===== src/rtl/demux_1to4_buf.sv =====
// ---------------------------------------------------------------------------
// demux_1to4_buf
//
// Registered 1-to-4 demultiplexer. One producer stream is steered into one
// of four single-entry holding buffers, or into all four at once on a
// broadcast. Each buffer drains through its own valid/ready port. A delivery
// counter per channel counts completed output transfers.
//
// Handshake semantics (input and all four outputs):
//   A transfer happens at a rising edge where valid and ready are both 1.
//   valid never depends on ready.
//   in_ready is a combinational function of in_sel, in_bcast, the buffer
//   flags and out_ready. It never looks at in_valid or in_data.
//   A held word (out_valid=1, out_ready=0) stays stable until it is taken.
//
// Ports:
//   clk        sole clock, rising edge
//   rst_n      asynchronous active-low reset
//   in_data    DATA_W word offered by the producer
//   in_sel     destination channel 0..3 (ignored on broadcast)
//   in_bcast   1 = write the word to all four channels
//   in_valid   producer offers a word
//   in_ready   the offered word would be accepted this cycle
//   out_data   4*DATA_W, channel k at [k*DATA_W +: DATA_W]
//   out_valid  bit k: channel k buffer holds a word
//   out_ready  bit k: consumer k takes the word this cycle
//   out_cnt    4*CNT_W, channel k delivery count at [k*CNT_W +: CNT_W]
// ---------------------------------------------------------------------------
module demux_1to4_buf #(
  parameter int DATA_W = 8,
  parameter int CNT_W  = 8
) (
  input  logic                clk,
  input  logic                rst_n,
  input  logic [DATA_W-1:0]   in_data,
  input  logic [1:0]          in_sel,
  input  logic                in_bcast,
  input  logic                in_valid,
  output logic                in_ready,
  output logic [4*DATA_W-1:0] out_data,
  output logic [3:0]          out_valid,
  input  logic [3:0]          out_ready,
  output logic [4*CNT_W-1:0]  out_cnt
);

  // Per-channel state. Kept as separate per-channel registers so that each
  // channel has exactly one sequential process driving it.
  logic [DATA_W-1:0] buf_q  [4];
  logic              full_q [4];
  logic [CNT_W-1:0]  cnt_q  [4];

  logic [3:0] full_vec;
  logic [3:0] avail;
  logic [3:0] sel_onehot;
  logic [3:0] load;
  logic [3:0] drain;
  logic       accept;

  always_comb begin
    full_vec = 4'b0000;
    for (int k = 0; k < 4; k++) begin
      full_vec[k] = full_q[k];
    end
  end

  // A channel can take a word if it is empty, or if its current word leaves
  // at this same edge (pass-through reload).
  assign avail = ~full_vec | out_ready;

  always_comb begin
    sel_onehot = 4'b0000;
    sel_onehot[in_sel] = 1'b1;
  end

  // Broadcast is all-or-nothing: every channel must be able to accept.
  always_comb begin
    if (in_bcast) begin
      in_ready = &avail;
    end else begin
      in_ready = avail[in_sel];
    end
  end

  assign accept = in_valid & in_ready;

  always_comb begin
    load = 4'b0000;
    if (accept) begin
      load = in_bcast ? 4'b1111 : sel_onehot;
    end
  end

  // out_ready on an empty channel is not a transfer.
  assign drain = full_vec & out_ready;

  for (genvar k = 0; k < 4; k++) begin : g_chan
    always_ff @(posedge clk or negedge rst_n) begin
      if (!rst_n) begin
        buf_q[k]  <= '0;
        full_q[k] <= 1'b0;
        cnt_q[k]  <= '0;
      end else begin
        if (load[k]) begin
          buf_q[k] <= in_data;
        end
        // A load in the same edge as a drain keeps the buffer full with the
        // new word; otherwise a drain empties it.
        if (load[k]) begin
          full_q[k] <= 1'b1;
        end else if (drain[k]) begin
          full_q[k] <= 1'b0;
        end
        // Counter wraps silently at all-ones.
        if (drain[k]) begin
          cnt_q[k] <= cnt_q[k] + 1'b1;
        end
      end
    end

    assign out_data[k*DATA_W +: DATA_W] = buf_q[k];
    assign out_cnt[k*CNT_W +: CNT_W]    = cnt_q[k];
    assign out_valid[k]                 = full_q[k];
  end

endmodule

===== config.mk =====
export PLATFORM = asap7
export DESIGN_NAME = demux_1to4_buf
export DESIGN_NICKNAME = d
export VERILOG_FILES = /design/src/rtl/demux_1to4_buf.sv
export SDC_FILE = /design/constraint.sdc
export NUM_CORES = 1
export LEC_CHECK = 0
export ABC_AREA = 1
export BUFFER_PORTS_ARGS = -buffer_cell BUFx2_ASAP7_75t_R
export CAP_MARGIN = 40
export CELL_PAD_IN_SITES_DETAIL_PLACEMENT = 1
export CELL_PAD_IN_SITES_GLOBAL_PLACEMENT = 1
export CORE_MARGIN = 2.5
export CORE_UTILIZATION = 42
export CORNER = TC
export CTS_CLUSTER_DIAMETER = 50
export CTS_CLUSTER_SIZE = 10
export DETAILED_ROUTE_END_ITERATION = 8
export PLACE_DENSITY_LB_ADDON = 0.1
export SYNTH_ARGS = -nofsm -noshare
export SYNTH_HDL_FRONTEND = slang
export SYNTH_SLANG_ARGS = --single-unit

===== constraint.sdc =====
# times in ps, capacitances in fF
create_clock -name clk -period 240 [get_ports clk]
set_input_delay 12 -clock clk [delete_from_list [all_inputs] [get_ports clk]]
set_output_delay 12 -clock clk [all_outputs]
set_load 10 [all_outputs]

==> flow_summary.ini, run 1 <==
[power_and_ir_drop]
ir_drop_v = 0.004832
p_seq_frac = 0.290
power.share.switching = 0.5129
power_frac_comb = 0.575
power_density_nw_per_um2 = 23590
total_leakage_power_nw = 57.53
power.switching_mw = 0.9835
power_frac_clock = 0.135
p_int_mw = 0.9341

[worst_setup_path]
worstPathArrival_ps = 322
cp_max_fo = 21
critPathKind = reg2reg
r2r_end = out_data[5]
critPathCaptureType = flop
timing.rr.start = out_valid[1]
worstPathRequired_ps = 285
reg2regPathDepth = 10
critPathLaunchType = flop
rrSetupSlack_ps = -36

[hold_path]
min_from = in_data[5]
hold-path-cell-count = 4
hold_path_class = in2reg
min_to = out_data[21]

[timing]
min_period_ps = 276.2
rsz0062_at_grt = yes
worst_pin_slew_ps = 140.7
hold_violations = 0
fmax_mhz = 3620
post-route-period-util = 1.151
clock_skew_ps = 4.164
fin_ws_ps = -36.22
setup_viol = 40
drv_slew = 0
relSlewSlack = 0.5605

[global_routing]
grt_util_m2 = 0.1193
m4_usage = 0.02621
grt_max_degree = 69
overflow = 0
gr-usage-m3 = 0.1197
grt_first_pass_wirelength_um = 2231
track_usage = 0.05965
grt_pass1_vias = 4185
grt.busiest_layer = M3

[logic_synthesis]
synth_top_area_frac = 0.4161
syn_area_per_cell_sq_um = 0.1549
synth_area_sq_um = 61.95
synth-async-reset-ratio = 1.000
ys_types = 25
synth_seq_area_share = 0.4161
yosys-top-cells-count = INVx1 (73), DFFASRHQNx1 (68), OAI21x1 (46), NAND3x1 (38), NAND2x2 (33)
yosysMostFrequentCell = INVx1
ys.flop_type = DFFASRHQNx1
yosysWarnings = 1
ys_ff_latch = 68
postSynthCellCount = 400
synth_area_leaders = DFFASRHQNx1 (42%), NAND3x1 (9.8%), OAI21x1 (8.7%), NAND2x2 (7.8%), XOR2x2 (7.2%)
synth_top_area_cell = DFFASRHQNx1

[drt]
drc = 0
wl_m4_um = 131
ant_nets = 0
wl_um = 1419
drt-initial-drc-count = 38
vias_per_cell = 5.883
wl_m3_um = 695
wl_m2_um = 515
via_count = 4159
wl_per_cell_um = 2.007
drt-pass1-iter-count = 4

[clocking]
cts_tree = done
cts.sinks = 68
cts_buffers = 9
clockRootBuffer = BUFx4
max-clock-path-buffers = 2
clkTransAtPathRegs_ps = 23
insertion_delay_ps = 63
htreeDepth = 3

[floorplan]
die-area_sq_um = 293.9
core-area_sq_um = 143.7
die_y_um = 17.14
start_util = 0.4311
die_w_um = 17.14
io_pins = 87
rows = 44

[placed_design]
place_congestion = 0.5325
placed_cells = 648
dp_hpwl_um = 1063
io_buffers = 86

[run_status]
status = finished, violations left
violations = negative setup slack

[job]
drv_cap = 0

[layout]
fin_util = 0.5657
antenna_cells = 0
fin_cells = 707
area_delta_synth_final_pct = 31.23
drive_gt1_frac = 0.4556
final_nets = 632
==> power groups by stage <==
stage | clock [mW] | sequential [mW] | combinational (mW)
final | 0.259 | 0.556 | 1.10
after global routing | 0.276 | 0.565 | 1.15
after CTS | 0.263 | 0.558 | 1.10
after detailed placement | 0 | 0.568 | 1.07
after global placement | 0 | 0.564 | 1.06
after floorplan | 0 | 0.558 | 0.872
==> per-layer routing <==
metal,share of wire,vias to the layer above
M2,0.36,2312
M7,0,-
M5,0.054,0
M1,-,1576
M4,0.092,65
M3,0.49,206
M6,0,0
==> through the flow <==
step / setup TNS [ps] / hold WS (ps) / total power [mW] / cell area [sq um] / worst slack (ps)
final: -1128 / 2.669 / 1.918 / 81.30 / -36.22
after CTS: -1006 / 0.2708 / 1.922 / 79.20 / -33.64
after global placement: -366.4 / 45.22 / 1.627 / 73.94 / -14.82
after global routing: -1570 / -0.8820 / 1.988 / 81.30 / -47.05
after detailed placement: -457.3 / 45.19 / 1.640 / 73.94 / -19.63
after floorplan: -689.1 / -9.163 / 1.430 / 65.14 / -21.79
==> cells by family (layout without fill, tap and decap cells) <==
group | count (synthesis) | after routing | synth area share
flip-flops | 68 | 68 | 0.4161
AND/OR/NAND/NOR | 130 | 130 | 0.2791
AO/OA/AOI/OAI | 68 | 68 | 0.1219
other | 1 | 68 | 0.0007060
buffers and inverters | 105 | 257 | 0.1097
XOR/XNOR | 28 | 28 | 0.07249
==> cells in the final DEF (no fill, tap or decap) <==
| master | count |
|---|---|
| AO21x2 | 4 |
| INVx4 | 3 |
| NAND2x1 | 17 |
| BUFx6f | 14 |
| XOR2x2 | 28 |
| DFFASRHQNx1 | 68 |
| INVx1 | 68 |
| NAND3x2 | 8 |
| AO21x1 | 9 |
| OAI21x1 | 46 |
| BUFx10 | 3 |
| AND5x1 | 4 |
| OA21x2 | 4 |
| BUFx3 | 34 |
| NOR3x1 | 8 |
| BUFx8 | 2 |
| NAND2x2 | 36 |
| TIEHIx1 | 68 |
| NAND3x1 | 30 |
| INVx8 | 1 |
| AND2x2 | 2 |
| BUFx12f | 1 |
| AOI21x1 | 5 |
| INVx2 | 11 |
| NOR2x2 | 11 |
| BUFx4 | 9 |
| BUFx2 | 107 |
| NOR2x1 | 14 |
| INVx5 | 1 |
| INVx3 | 3 |
==> sequential cells by signal, summed over array words and instances, names as in the netlist <==
name,flops
out_valid,4
out_data,32
out_cnt,32
==> critical path, stage by stage (launching register included) <==
cell and delay, ps:
DFFASRHQNx1 63, BUFx3 25, NOR2x2 15, BUFx3 22
NOR2x1 12, NAND2x1 15, AOI21x1 12, OAI21x1 20
BUFx10 34, OAI21x1 19, NAND2x2 13
==> cell type report <==
cell class,count,area [sq um]
fill,1024,62.40
tap,88,2.566
multi-input combinational,226,30.68
tie,68,2.974
timing repair buffer,156,13.21
sequential,68,25.78
clock inverter,2,0.1604
inverter,85,4.184
clock buffer,14,1.750
==> what timing repair did <==
action,4_1_cts,5_1_grt
pin swaps,9,17
hold buffers,18,5
resized for setup,18,16
hold endpoints to repair,109,7
setup buffers,15,5
setup endpoints to repair,46,45
gates cloned,2,0
==> how the worst max path moves through the flow <==
stage,startpoint,endpoint,slack [ps],cells past startpoint
floorplan,out_valid[0],out_data[0],-22,8
global placement,out_valid[0],out_data[8],-15,8
detailed placement,out_valid[0],out_data[11],-20,8
CTS,out_valid[1],in_ready,-34,7
global route,out_valid[1],out_data[29],-47,10
finish,out_valid[1],out_data[5],-36,10
(Power assumes the default switching activity.)
==> run 2: changes to the inputs <==
--- a/config.mk
+++ b/config.mk
@@ -17,6 +17,7 @@
 export CTS_CLUSTER_SIZE = 10
 export DETAILED_ROUTE_END_ITERATION = 8
 export PLACE_DENSITY_LB_ADDON = 0.1
+export SKIP_LAST_GASP = 1
 export SYNTH_ARGS = -nofsm -noshare
 export SYNTH_HDL_FRONTEND = slang
 export SYNTH_SLANG_ARGS = --single-unit
==> run 2 against run 1 <==
  * The flow still finishes with violations (negative setup slack)
  * Global-route usage hardly changed
  * Clock-buffer cell count stayed put
  * Register-to-register slack hardly changed
  * Critical path depth is 1 higher
  * Final area hardly changed
  * Flip-flop and latch count stayed put
  * Clock power hardly changed
  * Clock skew is 0.38 ps higher
  * Setup slack better by 0.26 ps
  * Largest cell class unchanged
==> flow_summary.ini, run 2 (synthesis results as in run 1) <==
[placed_design]
place_area_sq_um = 73.94
place_congestion = 0.5325
io_buffers = 86
dp_hpwl_um = 1063

[drt]
via_count = 4202
ant_nets = 0
drt-initial-drc-count = 52
drt-pass1-iter-count = 4
drc = 0
wl_um = 1440
wl_per_cell_um = 2.028
vias_per_cell = 5.918

[worst_setup_path]
critPathCaptureType = flop
reg2regPathDepth = 11
worstPathArrival_ps = 323
critPathKind = reg2reg
rrSetupSlack_ps = -36
critPathLaunchType = flop
worstPathRequired_ps = 287
cp_max_fo = 6

[timing]
post-route-period-util = 1.150
drv_slew = 0
rsz0062_at_grt = yes
setup_viol = 40
hold_violations = 0
worst_pin_slew_ps = 138.9
timing.hold.ws_ps = 2.960
clock_skew_ps = 4.547
fin_ws_ps = -35.97
relSlewSlack = 0.5658
min_period_ps = 276.0
fmax_mhz = 3624

[power_and_ir_drop]
p_int_mw = 0.9372
ir_drop_v = 0.004832
power_density_nw_per_um2 = 23610
power_frac_comb = 0.575
power_frac_clock = 0.135
total_leakage_power_nw = 58.18
power.switching_mw = 0.9840
power.share.switching = 0.5122
p_seq_frac = 0.289

[floorplan]
die_y_um = 17.14
rows = 44
core-area_sq_um = 143.7
die-area_sq_um = 293.9
io_pins = 87
die_w_um = 17.14
start_util = 0.4311

[layout]
postLayoutCellArea_sq_um = 81.37
fin_util = 0.5663
antenna_cells = 0
most-common-layout-cells = BUFx2 (105), INVx1 (68), DFFASRHQNx1 (68), TIEHIx1 (68), OAI21x1 (46)
drive_gt1_frac = 0.4518
final_common_cell = BUFx2
area_delta_synth_final_pct = 31.35
final_nets = 635

[clocking]
clockRootBuffer = BUFx4
cts_tree = done
htreeDepth = 3
insertion_delay_ps = 63
cts_buffers = 9
cts.sinks = 68
clkTransAtPathRegs_ps = 24
max-clock-path-buffers = 2

[job]
drv_cap = 0

[run_status]
violations = negative setup slack
status = finished, violations left

[hold_path]
hold-path-cell-count = 4
hold_path_class = in2reg

[global_routing]
grt_max_degree = 69
overflow = 0
track_usage = 0.05979
grt_first_pass_wirelength_um = 2237
grt_pass1_vias = 4191
==> run 2: changes by cell type in the layout (fill, tap and decap cells not counted), sizes merged <==
cell,before,now
BUF,170,173
==> run 2: path summary, 6_finish.rpt <==
check / start / to
max in group asynchronous: rst_n / out_cnt[0]
max: out_valid[1] / out_data[29]
min in group asynchronous: rst_n / out_cnt[27]
max reg2reg: out_valid[1] / out_data[29]
min reg2reg: out_data[12] / out_data[12]
min: out_ready[3] / out_cnt[30]
==> run 2: layer usage <==
metal | GRT usage | wire length (um) | vias to the layer above
M1 | - | - | 1585
M2 | 0.1194 | 539 | 2359
M3 | 0.1202 | 703 | 191
M4 | 0.02621 | 120 | 67
M5 | 0.02548 | 77 | 0
M6 | 0 | 0 | 0
M7 | 0 | 0 | -
==> run 2: what timing repair did <==
action                     4_1_cts  5_1_grt
hold endpoints to repair       109        5
hold buffers                    18        3
cloned                           2        4
pin swaps                        8       15
setup endpoints to repair       46       45
gates resized for setup         16       22
setup buffers                   15        6
==> run 2: worst max-delay path, stage by stage (launching register included) <==
cell         delay, ps
DFFASRHQNx1         64
BUFx3               25
NOR2x2              15
BUFx3               21
NOR2x1              12
NAND2x1             13
AOI21x1             12
OAI21x1             16
BUFx6f              23
BUFx10              25
OAI21x1             15
NAND2x2             12
==> run 2: per-stage QoR <==
stage	std cells	setup TNS, ps	worst slack (ps)	power [mW]
finish	710	-1124	-35.97	1.921
global route	710	-1513	-45.08	1.991
CTS	698	-1019	-33.64	1.921
detailed placement	648	-457.3	-19.63	1.640
global placement	648	-366.4	-14.82	1.627
floorplan	467	-689.1	-21.79	1.430
==> run 2: power by group through the flow <==
stage	Clock, mW	Combinational [mW]	Sequential [mW]
floorplan	0	0.872	0.558
global placement	0	1.06	0.564
detailed placement	0	1.07	0.568
CTS	0.263	1.10	0.558
global route	0.276	1.15	0.565
finish	0.260	1.11	0.556
==> run 2: cell type report <==
type	count	area, sq um
clock inverters	2	0.1604
flip-flops and latches	68	25.78
clock buffers	14	1.750
tie cells	68	2.974
repair buffers	159	13.73
fillers	1024	62.33
multi-input cells	226	30.22
inverters	85	4.184
well taps	88	2.566
